The PDK used here is ASAP7 with modified .lib files: the timing, capacitance and power values were changed, while the .lef, .gds and wire RC files are unchanged. All results below are for the modified .lib, and differ from what the original PDK gives.

[config.mk]
export PLATFORM = asap7
export DESIGN_NAME = adder_accum_pipe
export DESIGN_NICKNAME = d
export VERILOG_FILES = /design/src/rtl/adder_accum_pipe.sv
export SDC_FILE = /design/constraint.sdc
export NUM_CORES = 1
export LEC_CHECK = 0
export ABC_AREA = 1
export BUFFER_PORTS_ARGS = -buffer_cell BUFx2_ASAP7_75t_R
export CORE_MARGIN = 1
export CORE_UTILIZATION = 43
export CORNER = WC
export CTS_CLUSTER_SIZE = 16
export DETAILED_ROUTE_END_ITERATION = 7
export GPL_TIMING_DRIVEN = 1
export PLACE_DENSITY = 0.69
export SLEW_MARGIN = 0
export SYNTH_ARGS = -nofsm -noshare
export SYNTH_HDL_FRONTEND = slang
export SYNTH_SLANG_ARGS = --single-unit
export WC_NLDM_LIB_FILES = /design/modified/asap7sc7p5t_AO_RVT_SS_nldm_211120.lib /design/modified/asap7sc7p5t_INVBUF_RVT_SS_nldm_220122.lib /design/modified/asap7sc7p5t_OA_RVT_SS_nldm_211120.lib /design/modified/asap7sc7p5t_SIMPLE_RVT_SS_nldm_211120.lib /design/modified/asap7sc7p5t_SEQ_RVT_SS_nldm_220123.lib
[constraint.sdc]
# times in ps, capacitances in fF
create_clock -name clk -period 1340 [get_ports clk]
set_input_delay 402 -clock clk [delete_from_list [all_inputs] [get_ports clk]]
set_output_delay 402 -clock clk [all_outputs]
set_load 1 [all_outputs]
[src/rtl/adder_accum_pipe.sv]
`default_nettype none
// ============================================================================
//  Module      : adder_accum_pipe
//  Description : Registered add / subtract / accumulate / load unit with a
//                one-deep valid/ready output stage and optional saturation.
//  Revision    : 1.0 - initial release
// ============================================================================
module adder_accum_pipe #(
    parameter int WIDTH  = 8,
    parameter bit SAT_EN = 1'b0
) (
    input  logic             clk,
    input  logic             rst,
    input  logic             in_valid,
    output logic             in_ready,
    input  logic [WIDTH-1:0] in_a,
    input  logic [WIDTH-1:0] in_b,
    input  logic [1:0]       in_mode,
    output logic             out_valid,
    input  logic             out_ready,
    output logic [WIDTH-1:0] out_sum,
    output logic             out_carry,
    output logic             out_ovf,
    output logic [WIDTH-1:0] acc_value
);

    localparam logic [1:0] c_MODE_ADD  = 2'b00;
    localparam logic [1:0] c_MODE_SUB  = 2'b01;
    localparam logic [1:0] c_MODE_ACC  = 2'b10;
    localparam logic [1:0] c_MODE_LOAD = 2'b11;

    logic             r_out_valid;
    logic [WIDTH-1:0] r_out_sum;
    logic             r_out_carry;
    logic             r_out_ovf;
    logic [WIDTH-1:0] r_acc;

    logic             w_accept;
    logic [WIDTH-1:0] w_b_eff;
    logic [WIDTH:0]   w_ext;
    logic             w_raw_carry;
    logic [WIDTH-1:0] w_result;
    logic             w_ovf;

    assign in_ready = !rst && (!r_out_valid || out_ready);
    assign w_accept = in_valid && in_ready;

    // B only participates in add/sub; masking it keeps an undriven B from
    // leaking X into the accumulate/load paths.
    assign w_b_eff = in_mode[1] ? '0 : in_b;

    always_comb begin
        w_ext = '0;
        case (in_mode)
            c_MODE_ADD:  w_ext = {1'b0, in_a} + {1'b0, w_b_eff};
            c_MODE_SUB:  w_ext = {1'b0, in_a} - {1'b0, w_b_eff};
            c_MODE_ACC:  w_ext = {1'b0, r_acc} + {1'b0, in_a};
            c_MODE_LOAD: w_ext = {1'b0, in_a};
            default:     w_ext = '0;
        endcase
    end

    assign w_raw_carry = (in_mode == c_MODE_LOAD) ? 1'b0 : w_ext[WIDTH];

    generate
        if (SAT_EN) begin : g_sat
            // Carry clamps high for add/acc; borrow clamps low for subtract.
            always_comb begin
                w_result = w_ext[WIDTH-1:0];
                w_ovf    = 1'b0;
                if (w_raw_carry) begin
                    w_ovf    = 1'b1;
                    w_result = (in_mode == c_MODE_SUB) ? '0 : '1;
                end
            end
        end else begin : g_wrap
            assign w_result = w_ext[WIDTH-1:0];
            assign w_ovf    = 1'b0;
        end
    endgenerate

    always_ff @(posedge clk) begin
        if (rst) begin
            r_out_valid <= 1'b0;
            r_out_sum   <= '0;
            r_out_carry <= 1'b0;
            r_out_ovf   <= 1'b0;
            r_acc       <= '0;
        end else begin
            if (w_accept) begin
                r_out_valid <= 1'b1;
                r_out_sum   <= w_result;
                r_out_carry <= w_raw_carry;
                r_out_ovf   <= w_ovf;
                if (in_mode[1]) begin
                    r_acc <= w_result;
                end
            end else if (out_ready) begin
                r_out_valid <= 1'b0;
            end
        end
    end

    assign out_valid = r_out_valid;
    assign out_sum   = r_out_sum;
    assign out_carry = r_out_carry;
    assign out_ovf   = r_out_ovf;
    assign acc_value = r_acc;

endmodule
`default_nettype wire

[asap7_excerpts/config.mk]
# Some lines of asap7/config.mk
# The design's config.mk overrides what is set with ?=.
export DONT_USE_CELLS          = *x1p*_ASAP7* *xp*_ASAP7*
export DONT_USE_CELLS          += SDF* ICG*
export IO_PLACER_H             ?= M4
export IO_PLACER_V             ?= M5
export PLACE_DENSITY ?= 0.60
export MIN_ROUTING_LAYER       ?= M2
export MIN_CLK_ROUTING_LAYER   ?= M4
export MAX_ROUTING_LAYER       ?= M7
[asap7_excerpts/tech.lef]
# Some lines of asap7/lef/asap7_tech_1x_201209.lef
LAYER M2
  TYPE ROUTING ;
  DIRECTION HORIZONTAL ;
  WIDTH 0.018 ;
  PITCH 0.045 0.036 ;
END M2
LAYER M3
  TYPE ROUTING ;
  DIRECTION VERTICAL ;
  PITCH 0.036 ;
  WIDTH 0.018 ;
END M3
LAYER M4
  TYPE ROUTING ;
  DIRECTION HORIZONTAL ;
  PITCH 0.048 ;
  WIDTH 0.024 ;
END M4
LAYER M5
  TYPE ROUTING ;
  DIRECTION VERTICAL ;
  PITCH 0.048 ;
  WIDTH 0.024 ;
END M5
LAYER M6
  TYPE ROUTING ;
  DIRECTION HORIZONTAL ;
  PITCH 0.064 ;
  WIDTH 0.032 ;
END M6
LAYER M7
  TYPE ROUTING ;
  DIRECTION VERTICAL ;
  PITCH 0.064 ;
  WIDTH 0.032 ;
  TYPE ROUTING ;
  DIRECTION VERTICAL ;
END M7
# Some lines of asap7/lef/asap7sc7p5t_28_R_1x_220121a.lef
SITE asap7sc7p5t
  CLASS CORE ;
  SIZE 0.054 BY 0.270 ;
END asap7sc7p5t
[asap7_excerpts/setRC.tcl]
# Some lines of asap7/setRC.tcl
# Resistance in kohm and capacitance in fF, per um of wire. Final timing uses extracted values instead.
set_layer_rc -layer M2 -resistance 4.62311E-02 -capacitance 1.84542E-01
set_layer_rc -layer M3 -resistance 3.63251E-02 -capacitance 1.53955E-01
set_layer_rc -layer M4 -resistance 2.03083E-02 -capacitance 1.89434E-01
set_layer_rc -layer M5 -resistance 1.93005E-02 -capacitance 1.71593E-01
set_layer_rc -layer M6 -resistance 1.18619E-02 -capacitance 1.76146E-01
set_layer_rc -layer M7 -resistance 1.25311E-02 -capacitance 1.47030E-01
set_wire_rc -signal -resistance 3.23151E-02 -capacitance 1.73323E-01
set_wire_rc -clock -resistance 5.13971E-02 -capacitance 1.44549E-01
[asap7_excerpts/modified/cells.lib]
/* modified .lib (not the original values) */
/* An excerpt, not the whole library; the values are the modified ones that the flow read. It holds,
   for a selection of cell families, the type with the most total area after synthesis (run 1). Some
   cells of the worst setup path after layout (run 1) are included. Some of that path's arcs have
   their delay table, with only the index points near the path's slews and loads. Where several
   tables fit an arc's edges, the slowest sets its delay; tables that set no delay on this path are
   left out. Further tables are examples, with their first few index points only. Units and nominal
   conditions, the same in each file, are given once. Other cells, attributes and tables are
   omitted. */
/* /design/modified/asap7sc7p5t_AO_RVT_SS_nldm_211120.lib (modified) */
library (asap7sc7p5t_AO_RVT_SS_nldm_211120) {
  delay_model : table_lookup;
  capacitive_load_unit (1,ff);
  leakage_power_unit : "1pW";
  time_unit : "1ps";
  voltage_unit : "1V";
  nom_voltage : 0.63;
  lu_table_template (delay_template_7x7_x1) {
    variable_1 : input_net_transition;
    variable_2 : total_output_net_capacitance;
  }
  power_lut_template (power_template_7x7_x1) {
    variable_1 : input_transition_time;
    variable_2 : total_output_net_capacitance;
  }
  cell (AOI21x1_ASAP7_75t_R) {
    area : 0.11664;
    leakage_power () {
      value : 759.683;
    }
    pin (Y) {
      direction : output;
      function : "(!A1 * !B) + (!A2 * !B)";
      timing () {
        related_pin : "A2";
        timing_sense : negative_unate;
        timing_type : combinational;
        cell_rise (delay_template_7x7_x1) {
          index_1 ("20, 40, 80");
          index_2 ("0.36, 0.72, 1.44, 2.88, 5.76");
          values ( \
            "18.2306, 20.8925, 26.0227, 36.2761, 56.5556", \
            "22.157, 25.3547, 31.2989, 41.8676, 62.1563", \
            "27.3971, 31.3936, 38.8044, 51.554, 73.6073" \
          );
        }
      }
      internal_power () {
        related_pin : "B";
        when : "(!A1 * !A2)";
        rise_power (power_template_7x7_x1) {
          index_1 ("5, 10, 20");
          index_2 ("0.36, 0.72");
          values ( \
            "0.198645, 0.201078", \
            "0.195222, 0.196512", \
            "0.191271, 0.192541" \
          );
        }
      }
    }
    pin (A1) {
      direction : input;
      capacitance : 0.977977;
      rise_capacitance : 0.969769;
      fall_capacitance : 0.977977;
    }
    pin (A2) {
      direction : input;
      capacitance : 0.841084;
      rise_capacitance : 0.841084;
      fall_capacitance : 0.838948;
    }
    pin (B) {
      direction : input;
      capacitance : 1.01303;
      rise_capacitance : 1.01303;
      fall_capacitance : 1.01103;
    }
  }
}
/* /design/modified/asap7sc7p5t_INVBUF_RVT_SS_nldm_220122.lib (modified) */
library (asap7sc7p5t_INVBUF_RVT_SS_nldm_211120) {
  lu_table_template (delay_template_7x7_x1) {
    variable_1 : input_net_transition;
    variable_2 : total_output_net_capacitance;
  }
  cell (BUFx2_ASAP7_75t_R) {
    area : 0.0729;
    leakage_power () {
      value : 735.501;
    }
    pin (Y) {
      direction : output;
      function : "A";
      timing () {
        related_pin : "A";
        timing_sense : positive_unate;
        timing_type : combinational;
        cell_rise (delay_template_7x7_x1) {
          index_1 ("5, 10, 20, 40, 80");
          index_2 ("5.76, 11.52, 23.04");
          values ( \
            "72.0387, 106.227, 173.88", \
            "75.3718, 109.709, 177.215", \
            "82.057, 116.26, 183.972", \
            "94.5642, 128.613, 196.343", \
            "113.719, 148.009, 215.515" \
          );
        }
      }
    }
    pin (A) {
      direction : input;
      capacitance : 0.521695;
      rise_capacitance : 0.521695;
      fall_capacitance : 0.521566;
    }
  }
  cell (INVx1_ASAP7_75t_R) {
    area : 0.04374;
    leakage_power () {
      value : 360.651;
    }
    pin (Y) {
      direction : output;
      function : "!A";
    }
    pin (A) {
      direction : input;
      capacitance : 0.792909;
      rise_capacitance : 0.792909;
      fall_capacitance : 0.792013;
    }
  }
  cell (INVx8_ASAP7_75t_R) {
    area : 0.1458;
    pin (Y) {
      direction : output;
      function : "!A";
      timing () {
        related_pin : "A";
        timing_sense : negative_unate;
        timing_type : combinational;
        cell_fall (delay_template_7x7_x1) {
          index_1 ("160, 320");
          index_2 ("5.76, 11.52, 23.04");
          values ( \
            "57.4607, 78.0993, 109.02", \
            "76.7136, 105.864, 149.473" \
          );
        }
      }
    }
    pin (A) {
      direction : input;
      capacitance : 5.85523;
      rise_capacitance : 5.85505;
      fall_capacitance : 5.85523;
    }
  }
}
/* /design/modified/asap7sc7p5t_OA_RVT_SS_nldm_211120.lib (modified) */
library (asap7sc7p5t_OA_RVT_SS_nldm_211120) {
  lu_table_template (delay_template_7x7_x1) {
    variable_1 : input_net_transition;
    variable_2 : total_output_net_capacitance;
  }
  power_lut_template (power_template_7x7_x1) {
    variable_1 : input_transition_time;
    variable_2 : total_output_net_capacitance;
  }
  cell (OA21x2_ASAP7_75t_R) {
    area : 0.10206;
    leakage_power () {
      value : 1422.54;
    }
    pin (Y) {
      direction : output;
      function : "(A1 * B) + (A2 * B)";
      timing () {
        related_pin : "A1";
        timing_sense : positive_unate;
        timing_type : combinational;
        cell_rise (delay_template_7x7_x1) {
          index_1 ("5, 10, 20");
          index_2 ("1.44, 2.88");
          values ( \
            "39.2565, 46.7993", \
            "41.2469, 48.8002", \
            "45.7349, 53.2522" \
          );
        }
      }
      internal_power () {
        related_pin : "B";
        when : "(!A1 * A2)";
        rise_power (power_template_7x7_x1) {
          index_1 ("5, 10, 20");
          index_2 ("1.44, 2.88, 5.76");
          values ( \
            "0.150043, 0.156634, 0.162775", \
            "0.147944, 0.154303, 0.160549", \
            "0.144398, 0.150156, 0.156394" \
          );
        }
      }
    }
    pin (A1) {
      direction : input;
      capacitance : 0.697687;
      rise_capacitance : 0.69133;
      fall_capacitance : 0.697687;
    }
    pin (A2) {
      direction : input;
      capacitance : 0.738377;
      rise_capacitance : 0.738377;
      fall_capacitance : 0.737317;
    }
    pin (B) {
      direction : input;
      capacitance : 0.722987;
      rise_capacitance : 0.722987;
      fall_capacitance : 0.714744;
    }
  }
}
/* /design/modified/asap7sc7p5t_SIMPLE_RVT_SS_nldm_211120.lib (modified) */
library (asap7sc7p5t_SIMPLE_RVT_SS_nldm_211120) {
  lu_table_template (delay_template_7x7_x1) {
    variable_1 : input_net_transition;
    variable_2 : total_output_net_capacitance;
  }
  cell (AND2x2_ASAP7_75t_R) {
    area : 0.08748;
    leakage_power () {
      value : 925.969;
    }
    pin (Y) {
      direction : output;
      function : "(A * B)";
      timing () {
        related_pin : "A";
        timing_sense : positive_unate;
        timing_type : combinational;
        cell_rise (delay_template_7x7_x1) {
          index_1 ("5, 10");
          index_2 ("1.44, 2.88");
          values ( \
            "31.1648, 37.4136", \
            "32.7352, 38.981" \
          );
        }
      }
    }
    pin (A) {
      direction : input;
      capacitance : 0.55042;
      rise_capacitance : 0.55042;
      fall_capacitance : 0.537699;
    }
    pin (B) {
      direction : input;
      capacitance : 0.603177;
      rise_capacitance : 0.602562;
      fall_capacitance : 0.603177;
    }
  }
  cell (FAx1_ASAP7_75t_R) {
    area : 0.20412;
    leakage_power () {
      value : 1350.81;
    }
    pin (CON) {
      direction : output;
      function : "(!A * !B) + (!A * !CI) + (!B * !CI)";
      timing () {
        related_pin : "B";
        timing_sense : negative_unate;
        timing_type : combinational;
        when : "(!A * CI)";
        cell_rise (delay_template_7x7_x1) {
          index_1 ("20, 40, 80, 160");
          index_2 ("0.72, 1.44");
          values ( \
            "33.8602, 43.0488", \
            "39.618, 48.8012", \
            "50.3804, 60.8897", \
            "64.6475, 78.6198" \
          );
        }
      }
    }
    pin (SN) {
      direction : output;
      function : "(A * B * !CI) + (A * !B * CI) + (!A * B * CI) + (!A * !B * !CI)";
    }
    pin (A) {
      direction : input;
      capacitance : 1.59735;
      rise_capacitance : 1.59735;
      fall_capacitance : 1.59421;
    }
    pin (B) {
      direction : input;
      capacitance : 1.74778;
      rise_capacitance : 1.74681;
      fall_capacitance : 1.74778;
    }
    pin (CI) {
      direction : input;
      capacitance : 1.32629;
      rise_capacitance : 1.32192;
      fall_capacitance : 1.32629;
    }
  }
  cell (NAND2x1_ASAP7_75t_R) {
    area : 0.08748;
    leakage_power () {
      value : 367.164;
    }
    pin (Y) {
      direction : output;
      function : "(!A) + (!B)";
      timing () {
        related_pin : "B";
        timing_sense : negative_unate;
        timing_type : combinational;
        cell_rise (delay_template_7x7_x1) {
          index_1 ("80, 160");
          index_2 ("0.72, 1.44");
          values ( \
            "44.0055, 56.2164", \
            "59.0188, 75.8983" \
          );
        }
      }
    }
    pin (A) {
      direction : input;
      capacitance : 1.14687;
      rise_capacitance : 1.14687;
      fall_capacitance : 1.1066;
    }
    pin (B) {
      direction : input;
      capacitance : 1.14631;
      rise_capacitance : 1.1462;
      fall_capacitance : 1.14631;
    }
  }
  cell (NOR2x1_ASAP7_75t_R) {
    area : 0.08748;
    leakage_power () {
      value : 730.366;
    }
    pin (Y) {
      direction : output;
      function : "(!A * !B)";
      timing () {
        related_pin : "A";
        timing_sense : negative_unate;
        timing_type : combinational;
        cell_rise (delay_template_7x7_x1) {
          index_1 ("5, 10, 20");
          index_2 ("0.72, 1.44, 2.88");
          values ( \
            "23.8454, 31.7971, 47.5269", \
            "26.6363, 34.647, 50.4414", \
            "31.4678, 39.5383, 55.4288" \
          );
        }
      }
    }
    pin (A) {
      direction : input;
      capacitance : 0.902597;
      rise_capacitance : 0.876568;
      fall_capacitance : 0.902597;
    }
    pin (B) {
      direction : input;
      capacitance : 0.917428;
      rise_capacitance : 0.917428;
      fall_capacitance : 0.915774;
    }
  }
  cell (OR2x2_ASAP7_75t_R) {
    area : 0.08748;
    leakage_power () {
      value : 1443.64;
    }
    pin (Y) {
      direction : output;
      function : "(A) + (B)";
      timing () {
        related_pin : "A";
        timing_sense : positive_unate;
        timing_type : combinational;
        cell_rise (delay_template_7x7_x1) {
          index_1 ("5, 10");
          index_2 ("1.44, 2.88, 5.76");
          values ( \
            "28.8901, 34.7666, 45.4026", \
            "30.9756, 36.8466, 47.516" \
          );
        }
      }
    }
    pin (A) {
      direction : input;
      capacitance : 0.439922;
      rise_capacitance : 0.432118;
      fall_capacitance : 0.439922;
    }
    pin (B) {
      direction : input;
      capacitance : 0.452744;
      rise_capacitance : 0.452744;
      fall_capacitance : 0.451808;
    }
  }
  cell (TIELOx1_ASAP7_75t_R) {
    area : 0.04374;
    leakage_power () {
      value : 1.3228;
    }
    pin (L) {
      direction : output;
      function : "0";
    }
  }
  cell (XOR2x2_ASAP7_75t_R) {
    area : 0.16038;
    leakage_power () {
      value : 1283.7;
    }
    pin (Y) {
      direction : output;
      function : "(A * !B) + (!A * B)";
      timing () {
        related_pin : "A";
        timing_sense : negative_unate;
        timing_type : combinational;
        when : "B";
        cell_fall (delay_template_7x7_x1) {
          index_1 ("20, 40");
          index_2 ("1.44, 2.88");
          values ( \
            "45.1724, 49.867", \
            "50.8364, 55.544" \
          );
        }
      }
    }
    pin (A) {
      direction : input;
      capacitance : 0.999761;
      rise_capacitance : 0.924538;
      fall_capacitance : 0.999761;
    }
    pin (B) {
      direction : input;
      capacitance : 1.06336;
      rise_capacitance : 1.06336;
      fall_capacitance : 1.05392;
    }
  }
}
/* /design/modified/asap7sc7p5t_SEQ_RVT_SS_nldm_220123.lib (modified) */
library (asap7sc7p5t_SEQ_RVT_SS_nldm_220123) {
  lu_table_template (delay_template_7x7) {
    variable_1 : input_net_transition;
    variable_2 : total_output_net_capacitance;
  }
  power_lut_template (passive_power_template_7x1) {
    variable_1 : input_transition_time;
  }
  cell (DFFHQNx1_ASAP7_75t_R) {
    area : 0.2916;
    leakage_power () {
      value : 1951.91;
    }
    pin (QN) {
      direction : output;
      function : "IQN";
      timing () {
        related_pin : "CLK";
        timing_sense : non_unate;
        timing_type : rising_edge;
        cell_rise (delay_template_7x7) {
          index_1 ("5, 10, 20");
          index_2 ("0.72, 1.44, 2.88");
          values ( \
            "65.4488, 72.708, 84.5945", \
            "67.1655, 74.4197, 86.3118", \
            "70.6617, 77.9112, 89.7988" \
          );
        }
      }
    }
    pin (CLK) {
      direction : input;
      capacitance : 0.482369;
      rise_capacitance : 0.482292;
      fall_capacitance : 0.482369;
      internal_power () {
        when : "(!D * !QN)";
        fall_power (passive_power_template_7x1) {
          index_1 ("5, 10, 20");
          values ( \
            "0.424224, 0.422247, 0.418396" \
          );
        }
      }
    }
    pin (D) {
      direction : input;
      capacitance : 0.566704;
      rise_capacitance : 0.566704;
      fall_capacitance : 0.56015;
    }
    ff (IQN,IQNN) {
      clocked_on : "CLK";
      next_state : "!D";
    }
  }
}
Results with the modified .lib:
# Yosys cells after proc, flatten, opt, wreduce, memory -nomap -nowiden
# Cells that the tools add are included.
# word_totals
regBits	18
latchBits	0
mem_bits_rw	0
rom_bits	0
inputBits	22
elab_cells	23
mem_count	0
# op_classes
n_addsub	3
mul	0
div	0
magnitude_cmp	0
n_eq_ne	3
shift	0
n_mux	5
bitwise	0
reduce_logical	8
# op_table
cell	count
$pmux 9 s4	1
$add 8x8->9	2
$sub 8x8->9	1
$mux 8	1
$eq 2x2->1 const B	2
$mux 1	3
$eq 2x1->1 const B	1
$logic_and 1x1->1	2
$logic_not 1->1	2
$logic_not 2->1	1
$reduce_and 2->1	1
$reduce_bool 2->1	1
$logic_or 1x1->1	1

# Logic depth before layout (Yosys ltp)
# Gate-level depths: netlist (run 1).
# depth
word_depth	5
mapped_depth	17
ltp_nobuf	14

# Least setup slack after synthesis (run 1)
# No wires, ideal clock.
# synth_path
path_kind	in2reg
startpoint	input in_mode[0]
endpoint	register r_out_sum[7] (netlist: out_sum[7])
setup_time_ps	28.4
t_arrival_ps	1170.7
slack_ps	140.9
path_stages	14
path_buffers	2
cell_sequence	BUFx2 -> NAND2x1 -> INVx1 -> AO32x1 -> BUFx2 -> FAx1 -> INVx1 -> FAx1 -> INVx1 -> NAND2x1 -> AOI21x1 -> AOI21x1 -> XOR2x2 -> AOI21x1
# synth_between
elab_chain_cells	2
word_cells_on_any_way	5
# synth_lines
item	line_no	text
from (decl)	18	input logic [1:0] in_mode,
$eq 2x2->1, or another cell as far along	54	case (in_mode)
$pmux 9 s4 (*)	54	
to (signal assigned)	92	r_out_sum <= w_result;
to (decl)	33	logic [WIDTH-1:0] r_out_sum;
# Every way passes the cells marked *; elsewhere a longest branch is shown, timed or not.
# A chain may end at the register's enable or synchronous reset.

# Worst setup path after layout (run 1)
# layout_path
startpoint	input in_mode[1]
endpoint	register r_acc[7] (netlist: acc_value[7])
# layout_between
elab_chain_cells	3
word_cells_on_any_way	9
# layout_lines
item	line_no	text
$mux 8	50	assign w_b_eff = in_mode[1] ? '0 : in_b;
$sub 8x8->9 / $add 8x8->9 (equally long branches)	56, 55	
$pmux 9 s4	54	
to (signal assigned)	96	r_acc <= w_result;
to (decl)	36	logic [WIDTH-1:0] r_acc;
# Several ways; a longest one is shown, not always the timed one.

# Use of the excerpt's cells after synthesis (run 1)
# synth_cell_usage
cell	count	total_area_um2
DFFHQNx1	18	5.249
AOI21x1	34	3.966
OA21x2	19	1.939
INVx1	42	1.837
NAND2x1	18	1.575
XOR2x2	9	1.443
AND2x2	11	0.962
NOR2x1	10	0.875
BUFx2	8	0.583
FAx1	2	0.408
OR2x2	4	0.350
INVx8	1	0.146
TIELOx1	1	0.044
other types (12)	31	3.441
total	208	22.818

# Slew, load and delay along the final worst setup path (run 1)
# Loads are pin plus wire capacitance. Wire resistance can move a delay away from a plain table lookup.
# layout_path_start
path_kind	in2reg
input_arrival_ps	402.0
# layout_arcs
cell	arc	edge_in_out	input_wire_delay_ps	input_slew_ps	fanout	load_fF	cell_delay_ps	t_out_ps
BUFx2	A->Y	rise->rise	0.0	0.1	9	13.04	111.2	513.2
INVx8	A->Y	rise->fall	1.0	186.7	12	12.31	84.5	598.7
NAND2x1	B->Y	fall->rise	1.1	100.7	2	1.38	60.2	660.1
BUFx2	A->Y	rise->rise	0.1	68.5	6	6.61	112.9	773.0
AOI21x1	B->Y	rise->fall	0.3	100.4	1	0.93	33.6	807.0
AOI21x1	A2->Y	fall->rise	0.1	36.6	2	2.13	35.4	842.4
INVx1	A->Y	rise->fall	0.1	50.1	1	1.79	51.2	893.7
FAx1	B->CON	fall->rise	0.1	55.5	1	0.84	45.3	939.1
INVx1	A->Y	rise->fall	0.0	70.5	2	2.37	68.1	1007.2
NAND2x1	A->Y	fall->rise	0.2	75.1	1	1.33	59.3	1066.7
AOI21x1	A1->Y	rise->fall	0.2	63.4	2	1.96	37.0	1104.0
AOI21x1	A2->Y	fall->rise	0.1	41.3	1	1.04	28.2	1132.3
XOR2x2	A->Y	rise->fall	0.1	33.4	2	1.92	50.5	1182.8
AOI21x1	A2->Y	fall->rise	0.1	22.4	1	0.63	20.7	1203.7
# layout_capture
t_arrival_ps	1203.7
required_time_ps	1447.6
slack_ps	243.9

Results with the modified .lib:
==> metrics, run 1 <==
drt pass-1 iters 2; Crit Path Max Fanout 12; PwrDens ~1400 nW/um2; RePlAce Congestion 0.5108; crit path launch type input port; clk_skew roughly 14 ps; min-delay worst type reg -> reg; Initial Utilization approximately 45%; Worst EP arrival 1204 ps; max_cap viols 0; f_max between 900 and 1000 MHz; Ports 42; vias in the first global route between 1,500 and 2,000; routed vias 1,695; ratio of cells with drive above 1 in the final layout 38.27%; CP Class in -> reg; Clk pwr share 19.5%; Seq pwr share 37.1%; Clock Latency Late Sink 134 ps; final net count 268; IO Port Bufs 40; post-synth top area share 23.00%; gr ovfl total 0; Starting DRT DRC Count 26; unrepaired setup endpoints after global routing false; Final Hold Viols 0; syn_area_per_cell 0.1097 um2; post-synthesis sequential area ratio 23.00%; largest net degree at the start of global routing 13; dominant cell type by area after synthesis DFFHQNx1; routed wire length 413 um; Die Width 9.284 um; post-cts sizing count 0; count of endpoints failing setup in the final report 0; maximum vdd ir drop 0.3937 mV; Final TNS setup 0 ps; combinational group share of total power 43.5%; status complete, no violations; post-synth net total 232; P_leak 144.4 nW; switch share ~36%; Antenna Nets Post-Route 0; # DRC 0; Final Cycle Share between 80 and 90%; Yosys reg bits 18; Storage cell area 5.249 um2; row cnt 26; relative slew slack 32.62%; ant diodes 0; Mapped Cells approximately 210; Multi-input gate area 14.22 um2; Die Y 9.284 um; TritonCTS clock tree built; Yosys warning count 1; H-tree depth 1; Psw 0.01312 mW; minimum clock period 1096 ps; Fillers 313; clk sink count 18; dpl hpwl approximately 360 um; full die area 86.19 um2; Clk pin slew, worst setup/hold paths 92 ps; synthesized area between 20 and 25 um2; core region area 50.80 um2; Synth cell types 25; Syn-to-layout area delta 16.29%; Total Routing Usage GR a little over 6%; Inserted Clock Buffers 3; placed inst area 26.20 um2; routed length per instance 1.400 um; Pint 0.02346 mW; Worst Tran Pin Value 215.6 ps; Vias/cell 5.746; largest cells by area after synthesis DFFHQNx1 23%, AOI21x1 17%, OA21x2 8.5%, INVx1 8.1%, NAND2x1 6.9%; CP Capture Type flop; Root Driver BUFx2; hold buffer count at cts 0; post-route cell area 26.54 um2; Crit path required time 1448 ps; post-layout power between 0.03 and 0.04 mW; # Post-CTS Setup Buffers 0; Max Buffers Root-to-Sink 2; Max Slew Vio Count 0; first-pass GRT wire length 694 um
-- power by group through the flow --
stage / Sequential, mW / Combinational [mW] / Clock (mW)
6_report: 0.0136 / 0.0160 / 0.00715
5_1_grt: 0.0137 / 0.0169 / 0.00747
4_1_cts: 0.0136 / 0.0161 / 0.00713
3_5_place_dp: 0.0140 / 0.0161 / 0
3_3_place_gp: 0.0140 / 0.0160 / 0
2_1_floorplan: 0.0140 / 0.0134 / 0
-- final cells by class --
cell class                      count  area share [%]
Timing Repair Buffer               42           11.54
Tie cell                            1          0.1648
Clock buffer                        4           1.264
Inverter                           45           7.967
Tap cell                           52           5.714
Multi-Input combinational cell    133           53.57
Sequential cell                    18           19.78
-- layout by cell type, fill, tap and decap left out, drive strengths merged, types with 2 or more instances in the layout --
cell type and instances:
BUF 46, INV 45, AOI21 34, OA21 19, NAND2 18, DFFHQN 18
AND2 11, AO21 11, NOR2 10, XOR2 9, OAI21 4, AO32 4
OR2 4, OR3 3, FA 2
-- sequential cells by signal (all words and copies together) (netlist names) --
register,count
acc_value,8
out_carry,1
out_sum,8
out_valid,1
-- critical path: stages --
cell and delay, ps:
BUFx2 111, INVx8 84, NAND2x1 60, BUFx2 113, AOI21x1 34, AOI21x1 35, INVx1 51, FAx1 45
INVx1 68, NAND2x1 59, AOI21x1 37, AOI21x1 28, XOR2x2 50, AOI21x1 21
-- kinds of logic after synthesis --
logic type,after synthesis,synth area share [%]
buf+inv,56,14.50
fa+ha+maj,3,2.364
other cells,1,0.1917
simple gates,47,18.02
xor+xnor,9,6.326
flops,18,23.00
compound gates,74,35.59
-- per-layer routing --
layer	GRT usage, %	vias to the layer above	wire (um)
M7	0	-	0
M6	0	0	0
M5	2.219	0	21
M4	2.550	26	30
M3	12.27	68	199
M1	-	720	-
M2	12.66	881	162
-- synth_stat cells --
library cell,count
AND2x2,11
AND3x1,1
AO21x1,11
AO32x1,4
AOI211x1,1
AOI21x1,34
BUFx12f,2
BUFx2,8
BUFx3,1
DFFHQNx1,18
FAx1,2
INVx1,42
INVx2,1
INVx3,1
INVx8,1
MAJx2,1
NAND2x1,18
NOR2x1,10
OA21x2,19
OAI21x1,4
OAI22x1,1
OR2x2,4
OR3x1,3
TIELOx1,1
XOR2x2,9
-- worst paths after layout --
kind                             startpoint                         to  slack (ps)  depth (start not counted)
setup / recovery                 in_mode[1]  acc_value[7]$_SDFFE_PP0P_         244                         14
hold / removal      out_sum[5]$_SDFFE_PP0P_    out_sum[5]$_SDFFE_PP0P_          87                          1
setup reg to reg  acc_value[1]$_SDFFE_PP0P_  acc_value[7]$_SDFFE_PP0P_         643                         12
hold reg to reg     out_sum[5]$_SDFFE_PP0P_    out_sum[5]$_SDFFE_PP0P_          87                          1
-- through the flow --
| step | setup WS [ps] | std cells | util [%] | hold slack (ps) |
|---|---|---|---|---|
| after CTS | 239.8 | 295 | 52.24 | 88.09 |
| final | 243.9 | 295 | 52.24 | 87.33 |
| after floorplan | 140.9 | 208 | - | 83.21 |
| after global routing | 204.5 | 295 | 52.24 | 88.77 |
| after detailed placement | 107.4 | 291 | 51.58 | 89.04 |
| after global placement | 120.5 | 291 | 51.58 | 87.88 |
Note: power is estimated with default switching activity, not from simulation.
==> run 2: changes to the inputs <==
==> constraint.sdc (replaced) <==
# times in ps, capacitances in fF
create_clock -name clk -period 1070 [get_ports clk]
set_input_delay 321 -clock clk [delete_from_list [all_inputs] [get_ports clk]]
set_output_delay 321 -clock clk [all_outputs]
set_load 1 [all_outputs]
Results with the modified .lib:
==> metrics, run 2 (synthesized netlist as in run 1, its figures left out) <==
unrepaired setup endpoints after global routing false; Worst EP arrival 607 ps; status complete, no violations; commonest non-fill, non-tap cells in the layout 48 x BUFx2, 41 x INVx1, 34 x AOI21x1; Crit Path Max Fanout 9; Initial Utilization 44.92%; switch share about 36%; Vias/cell 5.765; vias in the first global route around 1,700; TritonCTS clock tree built; WP buf/inv 2; largest net degree at the start of global routing 15; Syn-to-layout area delta 17.70%; final setup margin 141.7 ps; RePlAce Congestion 0.5013; final net count between 200 and 300; ratio of cells with drive above 1 in the final layout 39.84%; Psw 0.01599 mW; gr ovfl total 0; Slowest-stage cell, CP NOR2x1; relative slew slack approximately 35%; dpl hpwl 358.9 um; Root Driver BUFx2; core region area 50.80 um2; Crit path required time 749 ps; Clock Latency Late Sink about 130 ps; row cnt 26; Final TNS setup 0 ps; routed wire length 405 um; # Post-CTS Setup Buffers 0; Max Buffers Root-to-Sink 2; H-tree depth 1; Largest stage delay, worst path 106 ps; WHS around 84 ps; IO Port Bufs 40; min-delay worst type reg -> reg; Clk pwr share 15.9%; full die area ~86 um2; post-route cell area roughly 27 um2; first-pass GRT wire length 687 um; minimum clock period 928.3 ps; Die Width between 9 and 10 um; Total Routing Usage GR 6.016%; Final Hold Viols 0; clk sink count 18; ant diodes 0; cell family with most CP delay buffers and inverters; CP Class in -> out; Seq pwr share 38.4%; M2 WL about 160 um; crit path launch type input port; post-layout power 0.04430 mW; # DRC 0; routed vias approximately 1,700; PwrDens 1650 nW/um2; Ports 42; pre-CTS WS roughly 17 ps; P_leak 147.0 nW; Final Cycle Share 86.75%; Die Y around 9.3 um; Starting DRT DRC Count 13; Worst path most repeated cell BUFx2; Max Slew Vio Count 0; Antenna Nets Post-Route 0; post-cts sizing count 0; f_max around 1100 MHz; maximum vdd ir drop between 0.5 and 0.6 mV; routed length per instance 1.359 um; CP Capture Type output pin; clk_skew 11.17 ps; Clk pin slew, worst setup/hold paths around 84 ps; Inserted Clock Buffers 3; hold buffer count at cts 0; count of endpoints failing setup in the final report 0; M4 WL 30 um; Pint 0.02817 mW; combinational group share of total power a little under half; Worst Tran Pin Value 209.5 ps; crit-path cells BUFx2, NOR2x1, BUFx2; placed inst area 26.64 um2; commonest non-fill, non-tap cell in the layout BUFx2; max_cap viols 0; M3 wire len 193 um; drt pass-1 iters 2
## run 2: cell types whose count changed in the layout (fill, tap and decap cells not counted), sizes merged
cell  change
BUF       +3
## run 2: routing by layer
layer	up-vias	global-route usage, %	share of wire (%)
M1	727	-	-
M2	879	13.02	40
M3	89	12.20	48
M4	23	1.794	7.4
M5	0	2.120	4.9
M6	0	0	0
M7	-	0	0
## run 2: final timing paths
kind,slack [ps],endpoint,depth (start not counted),startpoint
max,142,in_ready,3,rst
min,84,out_sum[5]$_SDFFE_PP0P_,1,out_sum[5]$_SDFFE_PP0P_
max reg2reg,409,acc_value[7]$_SDFFE_PP0P_,12,acc_value[1]$_SDFFE_PP0P_
min reg2reg,84,out_sum[5]$_SDFFE_PP0P_,1,out_sum[5]$_SDFFE_PP0P_
## run 2: power by group through the flow
stage               clock network (mW)  registers (mW)  logic (mW)
CTS                            0.00707          0.0170      0.0205
detailed placement                   0          0.0176      0.0205
finish                         0.00703          0.0170      0.0203
global placement                     0          0.0176      0.0204
global route                   0.00742          0.0171      0.0215
floorplan                            0          0.0175      0.0168
## run 2: per-stage QoR
stage          std cells  utilization [%]
2_1_floorplan        208                -
6_report             298            52.87
3_3_place_gp         295            52.44
5_1_grt              298            52.87
3_5_place_dp         295            52.44
4_1_cts              298            52.87
## run 2: final cells by class
| class | count | area (um2) |
|---|---|---|
| Timing Repair Buffer | 46 | 3.426 |
| Tie cell | 1 | 0.04374 |
| Sequential cell | 18 | 5.249 |
| Clock buffer | 3 | 0.2187 |
| Inverter | 45 | 2.129 |
| Multi-Input combinational cell | 133 | 14.27 |
| Fill cell | 315 | 23.94 |
| Tap cell | 52 | 1.516 |
==> run 3: changes to the inputs <==
--- a/config.mk
+++ b/config.mk
@@ -13,6 +13,7 @@
 export CTS_CLUSTER_SIZE = 16
 export DETAILED_ROUTE_END_ITERATION = 7
 export GPL_TIMING_DRIVEN = 1
+export MAX_ROUTING_LAYER = M5
 export PLACE_DENSITY = 0.69
 export SLEW_MARGIN = 0
 export SYNTH_ARGS = -nofsm -noshare
Results with the modified .lib:
==> metrics, run 3 (synthesized netlist as in run 1, its figures left out) <==
Slowest-stage cell, CP NOR2x1; dpl hpwl 363.9 um; status complete, no violations; CP Class in -> out; # Post-CTS Setup Buffers 0; first-pass GRT wire length 701 um; Clock Latency Late Sink 134 ps; reg2reg setup slack ~400 ps; routed length per instance roughly 1.4 um; Root Driver BUFx2; commonest non-fill, non-tap cells in the layout 49 x BUFx2, 41 x INVx1, 34 x AOI21x1; Vias/cell 5.627; gr ovfl total 0; HP Start out_sum[5]$_SDFFE_PP0P_; IO Port Bufs 40; RePlAce Congestion around 0.55; PwrDens 1708 nW/um2; CP Capture Type output pin; Crit Path Max Fanout 9; Total Routing Usage GR 8.017%; Worst EP arrival a little over 600 ps; crit-path cells BUFx2, NOR2x1, BUFx2; P_leak 148.1 nW; Die Width about 9.3 um; WHS ~85 ps; routed vias 1,688; minimum clock period 928.4 ps; Antenna Nets Post-Route 0; Multi-input gate area 14.27 um2; Inserted Clock Buffers 3; unrepaired setup endpoints after global routing false; routed wire length 411 um; Hold Crit Endpoint out_sum[5]$_SDFFE_PP0P_; H-tree depth 1; Largest stage delay, worst path roughly 110 ps; max_cap viols 0; Worst Tran Pin Value 212.9 ps; Storage cell area 5.249 um2; crit path launch type input port; full die area 86.19 um2; count of endpoints failing setup in the final report 0; Starting DRT DRC Count 10; Initial Utilization 44.92%; Cell Count, Final, Fillers Out 300; Min-Delay Path Depth 1; clk_skew 14.34 ps; reg2reg end acc_value[7]$_SDFFE_PP0P_; Worst path most repeated cell BUFx2; Final Cycle Share 86.77%; Fillers 309; row cnt 26; post-cts sizing count 0; cell family with most CP delay buffers and inverters; largest net degree at the start of global routing 15; pre-CTS WS 16.63 ps; number of instances in the placed design 296; ant diodes 0; r2r worst-path depth 12; TritonCTS clock tree built; core region area approximately 50 um2; Max Slew Vio Count 0; Syn-to-layout area delta 18.53%; Clk pin slew, worst setup/hold paths 88 ps; WP buf/inv 2; Crit path required time 749 ps; RR Startpoint acc_value[1]$_SDFFE_PP0P_; hold buffer count at cts 0; drt pass-1 iters 2; Ports 42; Max Buffers Root-to-Sink 2; relative slew slack between 30% and 40%; f_max 1077 MHz; clk sink count 18; final net count 273; commonest non-fill, non-tap cell in the layout BUFx2; vias in the first global route 1,689; Final Hold Viols 0; Final TNS setup 0 ps; # DRC 0; min-delay worst type reg -> reg; maximum vdd ir drop 0.4665 mV; Die Y 9.284 um; ratio of cells with drive above 1 in the final layout 40.32%; post-layout power 0.04620 mW; final setup margin 141.6 ps
==> run 3: cell type report <==
type                       count  area share [%]
multi-input combinational    133           52.78
sequential                    18           19.41
timing repair buffer          47           12.94
inverter                      45           7.871
tap                           52           5.606
clock buffer                   4           1.240
tie                            1          0.1617
==> run 3: worst max-delay path by stage <==
stage	cells past startpoint	from	end	slack (ps)
after floorplan	14	in_mode[0]	out_sum[7]$_SDFFE_PP0P_	7
after global placement	13	in_mode[1]	out_sum[7]$_SDFFE_PP0P_	20
after detailed placement	13	in_mode[1]	acc_value[7]$_SDFFE_PP0P_	17
after CTS	3	rst	in_ready	142
after global routing	3	rst	in_ready	126
final	3	rst	in_ready	142
==> run 3: routing by layer <==
layer	GRT usage, %	up-vias	wire length, um
M7	-	-	0
M6	-	0	0
M5	2.022	0	18
M4	2.266	23	25
M3	12.60	67	198
M2	12.97	868	168
M1	-	730	-
==> run 3: metrics by stage <==
stage          area [um2]  utilization [%]
2_1_floorplan       22.89                -
3_3_place_gp        26.71            52.58
3_5_place_dp        26.71            52.58
4_1_cts             27.05            53.24
5_1_grt             27.05            53.24
6_report            27.05            53.24
==> run 3: power breakdown <==
part	switching, mW	internal [mW]	leakage (nW)	total (mW)
Clock	0.00505	0.00378	1.84	0.00883
Sequential	0.000632	0.0164	30.4	0.0170
Combinational	0.0107	0.00949	116	0.0203
Total	0.0164	0.0296	148	0.0462
